## config.mk

```make
export PLATFORM = asap7
export DESIGN_NAME = fsm_sequencer
export DESIGN_NICKNAME = d
export VERILOG_FILES = /design/src/rtl/fsm_seq_pkg.sv /design/src/rtl/fsm_seq_dwell_regs.sv /design/src/rtl/fsm_sequencer.sv
export SDC_FILE = /design/constraint.sdc
export NUM_CORES = 1
export LEC_CHECK = 0
export ABC_AREA = 1
export BUFFER_PORTS_ARGS = -buffer_cell BUFx2_ASAP7_75t_R
export CORE_AREA = 1.5 1.5 9.7 13.2
export CORNER = BC
export CTS_CLUSTER_SIZE = 28
export DETAILED_ROUTE_END_ITERATION = 8
export DIE_AREA = 0 0 11.2 14.7
export PLACE_DENSITY = 0.72
export SETUP_SLACK_MARGIN = 50.0
export SLEW_MARGIN = 20
export SYNTH_ARGS = -nofsm -noshare
export SYNTH_HDL_FRONTEND = slang
export SYNTH_SLANG_ARGS = --single-unit
```

## constraint.sdc

```tcl
# times in ps, capacitances in fF
create_clock -name clk -period 195 [get_ports clk]
set_clock_uncertainty 15 [all_clocks]
set_input_delay 19.5 -clock clk [delete_from_list [all_inputs] [get_ports clk]]
set_output_delay 19.5 -clock clk [all_outputs]
set_load 5 [all_outputs]
```

## src/rtl/fsm_seq_pkg.sv

```systemverilog
// Shared types and default sizing for the parametrised sequence controller.
package fsm_seq_pkg;

    typedef enum logic [1:0] {
        IDLE = 2'd0,
        RUN  = 2'd1,
        HOLD = 2'd2
    } ctl_state_e;

    localparam int DEF_NUM_STATES = 4;
    localparam int DEF_DWELL_W    = 8;
    localparam int DEF_WRAP_W     = 8;

endpackage

```

## src/rtl/fsm_seq_dwell_regs.sv

```systemverilog
// Dwell table: one register per sequence index, single write port, combinational read.
module fsm_seq_dwell_regs
    import fsm_seq_pkg::*;
#(
    parameter int NUM_STATES = DEF_NUM_STATES,
    parameter int STATE_W    = $clog2(NUM_STATES),
    parameter int DWELL_W    = DEF_DWELL_W
) (
    input  logic               clk,
    input  logic               reset,
    input  logic               wr_en,
    input  logic [STATE_W-1:0] wr_idx,
    input  logic [DWELL_W-1:0] wr_data,
    input  logic [STATE_W-1:0] rd_idx,
    output logic [DWELL_W-1:0] rd_data
);

    logic [DWELL_W-1:0] entry [NUM_STATES];

    // Only in-range indices have a matching decoder, so out-of-range writes fall through.
    for (genvar gi = 0; gi < NUM_STATES; gi++) begin : g_entry
        logic [DWELL_W-1:0] value_reg;

        always_ff @(posedge clk or negedge reset) begin
            if (!reset) begin
                value_reg <= '0;
            end else if (wr_en && (wr_idx == STATE_W'(gi))) begin
                value_reg <= wr_data;
            end
        end

        assign entry[gi] = value_reg;
    end

    always_comb begin
        rd_data = '0;
        for (int i = 0; i < NUM_STATES; i++) begin
            if (rd_idx == STATE_W'(i)) begin
                rd_data = entry[i];
            end
        end
    end

endmodule

```

## src/rtl/fsm_sequencer.sv

```systemverilog
// Steps an index 0..NUM_STATES-1 with a programmable dwell per index;
// start/hold/abort control, one-shot or continuous, step/done pulses and a wrap counter.
module fsm_sequencer
    import fsm_seq_pkg::*;
#(
    parameter int NUM_STATES = DEF_NUM_STATES,
    parameter int STATE_W    = $clog2(NUM_STATES),
    parameter int DWELL_W    = DEF_DWELL_W,
    parameter int WRAP_W     = DEF_WRAP_W
) (
    input  logic               clk,
    input  logic               reset,
    input  logic               start,
    input  logic               hold,
    input  logic               abort,
    input  logic               mode_cont,
    input  logic               dwell_wr_en,
    input  logic [STATE_W-1:0] dwell_wr_idx,
    input  logic [DWELL_W-1:0] dwell_wr_data,
    output logic [STATE_W-1:0] state,
    output logic               busy,
    output logic               step,
    output logic               done,
    output logic [WRAP_W-1:0]  wrap_cnt
);

    localparam logic [STATE_W-1:0] LAST_IDX = STATE_W'(NUM_STATES - 1);

    ctl_state_e         ctl_reg;
    logic [STATE_W-1:0] state_reg;
    logic [DWELL_W-1:0] cnt_reg;
    logic               busy_reg;
    logic               step_reg;
    logic               done_reg;
    logic [WRAP_W-1:0]  wrap_reg;

    logic [STATE_W-1:0] rd_idx;
    logic [DWELL_W-1:0] rd_data;

    fsm_seq_dwell_regs #(
        .NUM_STATES(NUM_STATES),
        .STATE_W   (STATE_W),
        .DWELL_W   (DWELL_W)
    ) u_dwell (
        .clk    (clk),
        .reset  (reset),
        .wr_en  (dwell_wr_en),
        .wr_idx (dwell_wr_idx),
        .wr_data(dwell_wr_data),
        .rd_idx (rd_idx),
        .rd_data(rd_data)
    );

    // The only loads are dwell[0] (launch or wrap) and dwell[state+1] (advance),
    // so one read port pointed at the next index to be loaded is enough.
    always_comb begin
        rd_idx = '0;
        if ((ctl_reg != IDLE) && (state_reg != LAST_IDX)) begin
            rd_idx = state_reg + 1'b1;
        end
    end

    always_ff @(posedge clk or negedge reset) begin
        if (!reset) begin
            ctl_reg   <= IDLE;
            state_reg <= '0;
            cnt_reg   <= '0;
            busy_reg  <= 1'b0;
            step_reg  <= 1'b0;
            done_reg  <= 1'b0;
            wrap_reg  <= '0;
        end else begin
            step_reg <= 1'b0;
            done_reg <= 1'b0;
            case (ctl_reg)
                IDLE: begin
                    state_reg <= '0;
                    cnt_reg   <= '0;
                    busy_reg  <= 1'b0;
                    if (start && !abort) begin
                        ctl_reg  <= RUN;
                        busy_reg <= 1'b1;
                        cnt_reg  <= rd_data;
                    end
                end
                RUN: begin
                    if (abort) begin
                        ctl_reg   <= IDLE;
                        state_reg <= '0;
                        cnt_reg   <= '0;
                        busy_reg  <= 1'b0;
                    end else if (hold) begin
                        ctl_reg <= HOLD;
                    end else if (cnt_reg != '0) begin
                        cnt_reg <= cnt_reg - 1'b1;
                    end else if (state_reg != LAST_IDX) begin
                        state_reg <= state_reg + 1'b1;
                        step_reg  <= 1'b1;
                        cnt_reg   <= rd_data;
                    end else if (mode_cont) begin
                        state_reg <= '0;
                        step_reg  <= 1'b1;
                        wrap_reg  <= wrap_reg + 1'b1;
                        cnt_reg   <= rd_data;
                    end else begin
                        ctl_reg   <= IDLE;
                        state_reg <= '0;
                        cnt_reg   <= '0;
                        busy_reg  <= 1'b0;
                        done_reg  <= 1'b1;
                        step_reg  <= 1'b1;
                    end
                end
                HOLD: begin
                    // Leaving HOLD costs one edge with the count untouched, so the
                    // remaining dwell is served in full once back in RUN.
                    if (abort) begin
                        ctl_reg   <= IDLE;
                        state_reg <= '0;
                        cnt_reg   <= '0;
                        busy_reg  <= 1'b0;
                    end else if (!hold) begin
                        ctl_reg <= RUN;
                    end
                end
                default: begin
                    ctl_reg   <= IDLE;
                    state_reg <= '0;
                    cnt_reg   <= '0;
                    busy_reg  <= 1'b0;
                end
            endcase
        end
    end

    assign state    = state_reg;
    assign busy     = busy_reg;
    assign step     = step_reg;
    assign done     = done_reg;
    assign wrap_cnt = wrap_reg;

endmodule

```

## asap7_excerpts/config.mk

```make
# From asap7/config.mk (excerpt)
# A value set with ?= is a default, which the design's own settings replace.
export DONT_USE_CELLS          = *x1p*_ASAP7* *xp*_ASAP7*
export DONT_USE_CELLS          += SDF* ICG*
export IO_PLACER_H             ?= M4
export IO_PLACER_V             ?= M5
export PLACE_DENSITY ?= 0.60
export MIN_ROUTING_LAYER       ?= M2
export MIN_CLK_ROUTING_LAYER   ?= M4
export MAX_ROUTING_LAYER       ?= M7
```

## asap7_excerpts/tech.lef

```lef
# From asap7/lef/asap7_tech_1x_201209.lef (excerpt)
LAYER M1
  TYPE ROUTING ;
  DIRECTION VERTICAL ;
  PITCH 0.036 ;
  WIDTH 0.018 ;
END M1
LAYER M2
  TYPE ROUTING ;
  DIRECTION HORIZONTAL ;
  WIDTH 0.018 ;
  PITCH 0.045 0.036 ;
END M2
LAYER M3
  TYPE ROUTING ;
  DIRECTION VERTICAL ;
  PITCH 0.036 ;
  WIDTH 0.018 ;
END M3
LAYER M4
  TYPE ROUTING ;
  DIRECTION HORIZONTAL ;
  PITCH 0.048 ;
  WIDTH 0.024 ;
END M4
LAYER M5
  TYPE ROUTING ;
  DIRECTION VERTICAL ;
  PITCH 0.048 ;
  WIDTH 0.024 ;
END M5
LAYER M6
  TYPE ROUTING ;
  DIRECTION HORIZONTAL ;
  PITCH 0.064 ;
  WIDTH 0.032 ;
END M6
LAYER M7
  TYPE ROUTING ;
  DIRECTION VERTICAL ;
  PITCH 0.064 ;
  WIDTH 0.032 ;
  TYPE ROUTING ;
  DIRECTION VERTICAL ;
END M7
# From asap7/lef/asap7sc7p5t_28_R_1x_220121a.lef (excerpt)
SITE asap7sc7p5t
  CLASS CORE ;
  SIZE 0.054 BY 0.270 ;
END asap7sc7p5t
```

## asap7_excerpts/setRC.tcl

```tcl
# From asap7/setRC.tcl (excerpt)
# kohm/um and fF/um, for estimates until the routed wires are extracted.
set_layer_rc -layer M2 -resistance 4.62311E-02 -capacitance 1.84542E-01
set_layer_rc -layer M3 -resistance 3.63251E-02 -capacitance 1.53955E-01
set_layer_rc -layer M4 -resistance 2.03083E-02 -capacitance 1.89434E-01
set_layer_rc -layer M5 -resistance 1.93005E-02 -capacitance 1.71593E-01
set_layer_rc -layer M6 -resistance 1.18619E-02 -capacitance 1.76146E-01
set_layer_rc -layer M7 -resistance 1.25311E-02 -capacitance 1.47030E-01
set_wire_rc -signal -resistance 3.23151E-02 -capacitance 1.73323E-01
set_wire_rc -clock -resistance 5.13971E-02 -capacitance 1.44549E-01
```

## asap7_excerpts/cells.lib

```liberty
/* Parts of the Liberty data used for synthesis and timing (excerpt, values as in the source).
   Cells: for some kinds of gate, the type with the most total area after synthesis. It also covers
   part of the worst setup path after layout. Some of that path's arcs have their delay table, with
   only the index points near the path's slews and loads. Further tables are examples, with their
   first few index points only. Units and nominal conditions, the same in each file, are given once.
   Other cells, attributes and tables are omitted. */
/* asap7/lib/NLDM/asap7sc7p5t_AO_RVT_FF_nldm_211120.lib.gz */
library (asap7sc7p5t_AO_RVT_FF_nldm_211120) {
  delay_model : table_lookup;
  capacitive_load_unit (1,ff);
  leakage_power_unit : "1pW";
  time_unit : "1ps";
  voltage_unit : "1V";
  input_threshold_pct_fall : 50;
  input_threshold_pct_rise : 50;
  nom_temperature : 0;
  nom_voltage : 0.77;
  output_threshold_pct_fall : 50;
  output_threshold_pct_rise : 50;
  slew_lower_threshold_pct_fall : 10;
  slew_lower_threshold_pct_rise : 10;
  slew_upper_threshold_pct_fall : 90;
  slew_upper_threshold_pct_rise : 90;
  operating_conditions (PVT_0P77V_0C) {
    process : 1;
    temperature : 0;
    voltage : 0.77;
  }
  cell (AO21x1_ASAP7_75t_R) {
    area : 0.08748;
    leakage_power () {
      value : 82.0151;
    }
    pin (Y) {
      direction : output;
      function : "(A1 * A2) + (B)";
    }
    pin (A1) {
      direction : input;
      capacitance : 0.620008;
      rise_capacitance : 0.620008;
      fall_capacitance : 0.611597;
    }
    pin (A2) {
      direction : input;
      capacitance : 0.634173;
      rise_capacitance : 0.634173;
      fall_capacitance : 0.634001;
    }
    pin (B) {
      direction : input;
      capacitance : 0.634463;
      rise_capacitance : 0.626818;
      fall_capacitance : 0.634463;
    }
  }
}
/* asap7/lib/NLDM/asap7sc7p5t_INVBUF_RVT_FF_nldm_220122.lib.gz */
library (asap7sc7p5t_INVBUF_RVT_FF_nldm_211120) {
  lu_table_template (delay_template_7x7_x1) {
    variable_1 : input_net_transition;
    variable_2 : total_output_net_capacitance;
  }
  cell (BUFx6f_ASAP7_75t_R) {
    area : 0.1458;
    pin (Y) {
      direction : output;
      function : "A";
      timing () {
        related_pin : "A";
        timing_sense : positive_unate;
        timing_type : combinational;
        cell_fall (delay_template_7x7_x1) {
          index_1 ("10, 20, 40");
          index_2 ("2.88, 5.76");
          values ( \
            "13.3651, 14.9841", \
            "16.4406, 18.0847", \
            "20.8547, 22.59" \
          );
        }
      }
    }
    pin (A) {
      direction : input;
      capacitance : 1.33316;
      rise_capacitance : 1.33316;
      fall_capacitance : 1.32962;
    }
  }
}
/* asap7/lib/NLDM/asap7sc7p5t_SIMPLE_RVT_FF_nldm_211120.lib.gz */
library (asap7sc7p5t_SIMPLE_RVT_FF_nldm_250407) {
  lu_table_template (delay_template_7x7) {
    variable_1 : input_net_transition;
    variable_2 : total_output_net_capacitance;
  }
  cell (NAND2x1_ASAP7_75t_R) {
    area : 0.08748;
    pin (Y) {
      direction : output;
      function : "(!A) + (!B)";
      timing () {
        related_pin : "A";
        timing_sense : negative_unate;
        timing_type : combinational;
        cell_rise (delay_template_7x7) {
          index_1 ("20, 40, 80");
          index_2 ("1.44, 2.88, 5.76, 11.52");
          values ( \
            "14.6909, 18.764, 26.4519, 41.6977", \
            "19.5726, 24.8797, 33.49, 48.736", \
            "26.6672, 33.6571, 44.9163, 62.784" \
          );
        }
      }
    }
    pin (A) {
      direction : input;
      capacitance : 1.07898;
      rise_capacitance : 1.07898;
      fall_capacitance : 1.04531;
    }
    pin (B) {
      direction : input;
      capacitance : 1.08055;
      rise_capacitance : 1.07894;
      fall_capacitance : 1.08055;
    }
  }
  cell (NAND2x2_ASAP7_75t_R) {
    area : 0.1458;
    pin (Y) {
      direction : output;
      function : "(!A) + (!B)";
      timing () {
        related_pin : "B";
        timing_sense : negative_unate;
        timing_type : combinational;
        cell_rise (delay_template_7x7) {
          index_1 ("10, 20");
          index_2 ("2.88, 5.76, 11.52");
          values ( \
            "10.0419, 14.0515, 21.8378", \
            "12.9648, 17.418, 25.23" \
          );
        }
      }
    }
    pin (A) {
      direction : input;
      capacitance : 2.09909;
      rise_capacitance : 2.09909;
      fall_capacitance : 2.03619;
    }
    pin (B) {
      direction : input;
      capacitance : 2.22176;
      rise_capacitance : 2.21795;
      fall_capacitance : 2.22176;
    }
  }
  cell (NOR2x1_ASAP7_75t_R) {
    area : 0.08748;
    cell_leakage_power : 45.8729;
    leakage_power () {
      value : 45.8729;
    }
    pin (Y) {
      direction : output;
      function : "(!A * !B)";
    }
    pin (A) {
      direction : input;
      capacitance : 1.08944;
      rise_capacitance : 1.05275;
      fall_capacitance : 1.08944;
    }
    pin (B) {
      direction : input;
      capacitance : 1.10419;
      rise_capacitance : 1.10419;
      fall_capacitance : 1.10223;
    }
  }
  cell (NOR2x2_ASAP7_75t_R) {
    area : 0.1458;
    pin (Y) {
      direction : output;
      function : "(!A * !B)";
      timing () {
        related_pin : "B";
        timing_sense : negative_unate;
        timing_type : combinational;
        cell_fall (delay_template_7x7) {
          index_1 ("5, 10, 20, 40");
          index_2 ("1.44, 2.88, 5.76, 11.52");
          values ( \
            "5.86813, 7.70801, 11.1926, 17.9782", \
            "7.20706, 9.18673, 12.7118, 19.545", \
            "8.93499, 11.553, 15.7468, 22.679", \
            "11.2469, 14.6501, 20.1329, 28.7236" \
          );
        }
      }
    }
    pin (A) {
      direction : input;
      capacitance : 2.10831;
      rise_capacitance : 2.03878;
      fall_capacitance : 2.10831;
    }
    pin (B) {
      direction : input;
      capacitance : 2.22658;
      rise_capacitance : 2.22658;
      fall_capacitance : 2.22236;
    }
  }
  cell (XOR2x2_ASAP7_75t_R) {
    area : 0.16038;
    pin (Y) {
      direction : output;
      function : "(A * !B) + (!A * B)";
      timing () {
        related_pin : "A";
        timing_sense : non_unate;
        timing_type : combinational;
        cell_rise (delay_template_7x7) {
          index_1 ("5, 10");
          index_2 ("1.44, 2.88, 5.76");
          values ( \
            "23.4709, 26.0977, 30.5693", \
            "24.9618, 27.5928, 32.0635" \
          );
        }
      }
    }
    pin (A) {
      direction : input;
      capacitance : 0.995826;
      rise_capacitance : 0.918719;
      fall_capacitance : 0.995826;
    }
    pin (B) {
      direction : input;
      capacitance : 1.08174;
      rise_capacitance : 1.08174;
      fall_capacitance : 1.0752;
    }
  }
}
/* asap7/lib/NLDM/asap7sc7p5t_SEQ_RVT_FF_nldm_220123.lib */
library (asap7sc7p5t_SEQ_RVT_FF_nldm_220123) {
  lu_table_template (delay_template_7x7) {
    variable_1 : input_net_transition;
    variable_2 : total_output_net_capacitance;
  }
  power_lut_template (passive_power_template_7x1) {
    variable_1 : input_transition_time;
  }
  cell (DFFASRHQNx1_ASAP7_75t_R) {
    area : 0.37908;
    leakage_power () {
      value : 190.671;
    }
    pin (QN) {
      direction : output;
      function : "IQN";
      timing () {
        related_pin : "CLK";
        timing_sense : non_unate;
        timing_type : rising_edge;
        cell_fall (delay_template_7x7) {
          index_1 ("20, 40");
          index_2 ("0.72, 1.44, 2.88");
          values ( \
            "40.8568, 44.7739, 51.0991", \
            "45.0069, 48.9207, 55.2367" \
          );
        }
      }
    }
    pin (CLK) {
      direction : input;
      capacitance : 0.503152;
      rise_capacitance : 0.503152;
      fall_capacitance : 0.502958;
      internal_power () {
        when : "(!D * !RESETN * !SETN * !QN)";
        rise_power (passive_power_template_7x1) {
          index_1 ("5, 10");
          values ( \
            "0.3345, 0.32966" \
          );
        }
      }
    }
    pin (D) {
      direction : input;
      capacitance : 0.623429;
      rise_capacitance : 0.623429;
      fall_capacitance : 0.620511;
    }
    pin (RESETN) {
      direction : input;
      capacitance : 0.802909;
      rise_capacitance : 0.802909;
      fall_capacitance : 0.800303;
    }
    pin (SETN) {
      direction : input;
      capacitance : 1.16446;
      rise_capacitance : 1.16211;
      fall_capacitance : 1.16446;
    }
    ff (IQN,IQNN) {
      clear : "!SETN";
      clocked_on : "CLK";
      next_state : "!D";
      preset : "!RESETN";
    }
  }
}
```

# [Cells and area after synthesis, for the excerpt's cell types]
[synth_cell_usage] lib_cell="DFFASRHQNx1" n=55 total_area_um2=20.849
[synth_cell_usage] lib_cell="NOR2x1" n=66 total_area_um2=5.774
[synth_cell_usage] lib_cell="AO21x1" n=37 total_area_um2=3.237
[synth_cell_usage] lib_cell="NAND2x1" n=33 total_area_um2=2.887
[synth_cell_usage] lib_cell="XOR2x2" n=9 total_area_um2=1.443
[synth_cell_usage] lib_cell="NAND2x2" n=6 total_area_um2=0.875
[synth_cell_usage] lib_cell="NOR2x2" n=4 total_area_um2=0.583
[synth_cell_usage] lib_cell="types not in the excerpt (21)" n=114 total_area_um2=10.279
[synth_cell_usage] lib_cell="total" n=324 total_area_um2=45.927

# [Cell delays on the worst setup path of the routed design]
# With extracted wires. A load is pins plus wire; the timer also models wire resistance, so a delay can differ from the table's value at that load.
[layout_launch] path_kind="register to register" launch_clk_at_ps=44.8
[layout_path_arcs] lib_cell="DFFASRHQNx1" pins="CLK -> QN" edge_in_out="rise -> fall" input_wire_delay_ps=0.0 input_slew_ps=23.0 load_fF=1.96 arc_delay_ps=47.6 out_arrival_ps=92.5
[layout_path_arcs] lib_cell="NAND2x1" pins="A -> Y" edge_in_out="fall -> rise" input_wire_delay_ps=0.1 input_slew_ps=22.4 load_fF=3.16 arc_delay_ps=20.1 out_arrival_ps=112.8
[layout_path_arcs] lib_cell="NOR2x2" pins="B -> Y" edge_in_out="rise -> fall" input_wire_delay_ps=0.3 input_slew_ps=26.2 load_fF=4.77 arc_delay_ps=15.4 out_arrival_ps=128.4
[layout_path_arcs] lib_cell="NAND3x2" pins="A -> Y" edge_in_out="fall -> rise" input_wire_delay_ps=0.2 input_slew_ps=19.1 load_fF=3.06 arc_delay_ps=14.1 out_arrival_ps=142.8
[layout_path_arcs] lib_cell="NOR2x2" pins="B -> Y" edge_in_out="rise -> fall" input_wire_delay_ps=0.2 input_slew_ps=22.4 load_fF=3.11 arc_delay_ps=12.2 out_arrival_ps=155.2
[layout_path_arcs] lib_cell="NAND2x2" pins="B -> Y" edge_in_out="fall -> rise" input_wire_delay_ps=0.3 input_slew_ps=15.8 load_fF=3.13 arc_delay_ps=12.0 out_arrival_ps=167.5
[layout_path_arcs] lib_cell="NOR2x2" pins="B -> Y" edge_in_out="rise -> fall" input_wire_delay_ps=0.2 input_slew_ps=15.4 load_fF=5.29 arc_delay_ps=13.5 out_arrival_ps=181.2
[layout_path_arcs] lib_cell="BUFx6f" pins="A -> Y" edge_in_out="fall -> fall" input_wire_delay_ps=0.6 input_slew_ps=19.2 load_fF=4.79 arc_delay_ps=17.1 out_arrival_ps=198.9
[layout_path_arcs] lib_cell="XOR2x2" pins="A -> Y" edge_in_out="fall -> rise" input_wire_delay_ps=0.3 input_slew_ps=8.2 load_fF=0.79 arc_delay_ps=23.2 out_arrival_ps=222.4
[layout_path_end] arrival_time_ps=222.5 t_required_ps=211.9 path_slack_ps=-10.6

==> impl_metrics.toml <==
[outcome]
status = "finished with violations"
failed_checks = "negative setup slack"

[placement]
place_ws_ps = -18.67
port-buffer-count = 29
routabilityCongestion = 0.5358
placed_cell_area_um2 = 55.61
dp.final_hpwl_um = 602

[drt]
detail_route.wirelength.m2_um = 296
routed-via-count = 3302
avgRoutedWirePerCell_um = 1.425
dr_wl_m3_um = 480
routed_wl_um = 852
ant_nets = 0
drt_first_pass_iters = 2
vias_per_cell = 5.522
m4WireLength_um = 49
drt_first_iter_violations = 54
drc_errors = 0

[floorplan]
die_area_um2 = 164.6
floorplan.die.width_um = 11.20
ios = 30
start_util = 0.4967
die_h_um = 14.70
core_region_area_um2 = 92.47
placementRows = 42

[cells_and_area]
most_common_library_cell_in_the_layout_ignoring_fill_and_taps = "NOR2x1"
final_cell_area_um2 = 63.58
layout.core_utilization = 0.6876
final_nets = 530
areaGrowthSynthToFinish_pct = 38.44
most-common-layout-cells = "NOR2x1, BUFx2, BUFx3"
insertedDiodeCount = 0
flip_flop_count_of_the_largest_register_all_copies_and_words_added = 32
post_route_cells_drive_above_1_share = 0.4163

[worst_hold_path]
timing.hold.worst.class = "input pin to flip-flop"

[clock_network]
cts_inserted_buffers = 5
clk_pin_slew_ps = 23
cts_root_buffer = "BUFx4"
clock_sinks = 55
clock_latency_ps = 45
cts.htree.levels = 2
max-clock-path-buffers = 2
tritoncts = "done"

[critical_path]
setup.worst_path.end_class = "flip-flop"
cpMaxStageDelayCell = "DFFASRHQNx1"
worstPathArrival_ps = 222
critPathMaxFanout = 5
crit_path_buf_inv_count = 1
critical_path.cell_chain = "NAND2x1 -> NOR2x2 -> NAND3x2 -> NOR2x2 -> NAND2x2 -> NOR2x2 -> BUFx6f -> XOR2x2"
path_common_cell = "NOR2x2"
crit_type = "flip-flop to flip-flop"
critPathTopFamily = "simple AND/OR/NAND/NOR gates"
worstPathRequired_ps = 212
critPathLaunchType = "flip-flop"
cp_slowest_stage_delay_ps = 48

[synthesis]
post_synth.cell_area_avg_um2 = 0.1418
syn-cell-area_um2 = 45.93
synth_cell_types = 28
synth_sequential_area_ratio = 0.4540
synthesis.yosys.warnings = 1
syn-instance-count = 324
total_of_flip_flops_plus_latches_after_synthesis = 55

[grt]
global_route.usage.total = 0.06612
grt_max_degree = 35
grt.overflow.total = 0
grt_pass1_wl_mm = 1.439
first_global_vias = 3295

[timing]
worst_slew_pin_slew_ps = 69.12
finalSetupViolCount = 16
final-max-slew-violation-count = 0
layout_setup_ws_ps = -10.55
max_slew_margin = 0.7840
final.period_utilization = 1.054
rsz0062_at_grt = "yes"
fmaxAchievable_mhz = 4865
final_hold_viol_count = 0
totalNegativeSetupSlack_ps = -102.7
layout_min_cycle_time_ps = 205.6

[pwr]
report.power.total_mw = 1.736
worst_ir_drop_vdd_v = 0.01002
static-leakage-power_nw = 37.85
power.density_nw_per_um2 = 27300

[run]
max_cap_viol = 0
-- power breakdown --
group,internal (mW),total (mW),switching (mW)
clock network,0.0764,0.217,0.141
logic,0.506,0.993,0.487
registers,0.452,0.526,0.0737
-- cells by family after synthesis --
kind of cell           after synthesis  synth area share
buffers and inverters               40           0.05048
AO/OA/AOI/OAI                       71            0.1543
flip-flops                          55            0.4540
XOR/XNOR                            10           0.03492
other                                1         0.0009524
AND/OR/NAND/NOR                    147            0.3054
-- per-layer routing --
| layer | GRT usage | part of all wire | up-vias |
|---|---|---|---|
| M1 | - | - | 1354 |
| M2 | 0.1301 | 0.35 | 1815 |
| M3 | 0.1524 | 0.56 | 119 |
| M4 | 0.01727 | 0.058 | 14 |
| M5 | 0.01830 | 0.028 | 0 |
| M6 | 0 | 0 | 0 |
| M7 | 0 | 0 | - |
-- through the flow --
stage,instances,hold slack (ps)
final,598,1.885
after global routing,598,1.663
after CTS,592,0.5524
after detailed placement,517,17.62
after global placement,517,17.84
after floorplan,378,-12.40
-- cell usage after synthesis --
cell	n	area [um^2]
BUFx2	8	0.5832
NAND2x2	6	0.8748
OR3x1	1	0.08748
XNOR2x2	1	0.1604
DFFASRHQNx1	55	20.85
INVx2	3	0.1750
BUFx12f	1	0.2624
TIEHIx1	1	0.04374
OA21x2	10	1.021
OAI22x1	1	0.1458
INVx1	26	1.137
NOR2x2	4	0.5832
AND2x2	16	1.400
NAND3x1	1	0.1604
INVx3	1	0.07290
NAND3x2	1	0.2916
NAND2x1	33	2.887
XOR2x2	9	1.443
OR5x1	1	0.1166
OR4x1	7	0.7144
AND3x1	9	0.7873
AND2x4	1	0.1458
AOI21x1	12	1.400
BUFx3	1	0.08748
AO21x1	37	3.237
NOR2x1	66	5.774
OAI21x1	11	1.283
AND3x4	1	0.2041
-- worst paths after layout --
kind                       slack [ps]  cells after the start   startpoint                         endpoint
hold reg to reg                    37                      2  wrap_cnt[6]                      wrap_cnt[6]
min in group asynchronous           4                      5        reset                       cnt_reg[5]
max in group asynchronous         132                      5        reset  u_dwell.g_entry[3].value_reg[7]
setup reg to reg                  -11                      8   cnt_reg[3]                      wrap_cnt[0]
hold / removal                      2                      5    mode_cont                             done
setup / recovery                  -11                      8   cnt_reg[3]                      wrap_cnt[0]
-- worst min-delay path, delay by kind of cell --
kind / cells / cell delay [ps]
buffers and inverters: 4 / 46
AND/OR/NAND/NOR: 1 / 11
-- cell type report --
cell class                      instances  area [um^2]
Inverter                               30        1.473
Multi-Input combinational cell        228        23.47
Sequential cell                        55        20.85
Timing Repair Buffer                  138        12.16
Fill cell                             487        28.88
Tap cell                               84        2.449
Clock inverter                          2       0.1895
Clock buffer                            6       0.5832
Tie cell                               55        2.406
-- repair_timing --
item	4_1_cts	5_1_grt
pin swaps	18	13
cloned	0	0
resized for setup	39	7
endpoints found under the hold margin	60	0
endpoints found under the setup margin	35	35
setup buffers	21	6
hold buffers	46	0
Power figures use the tool's default switching activity.
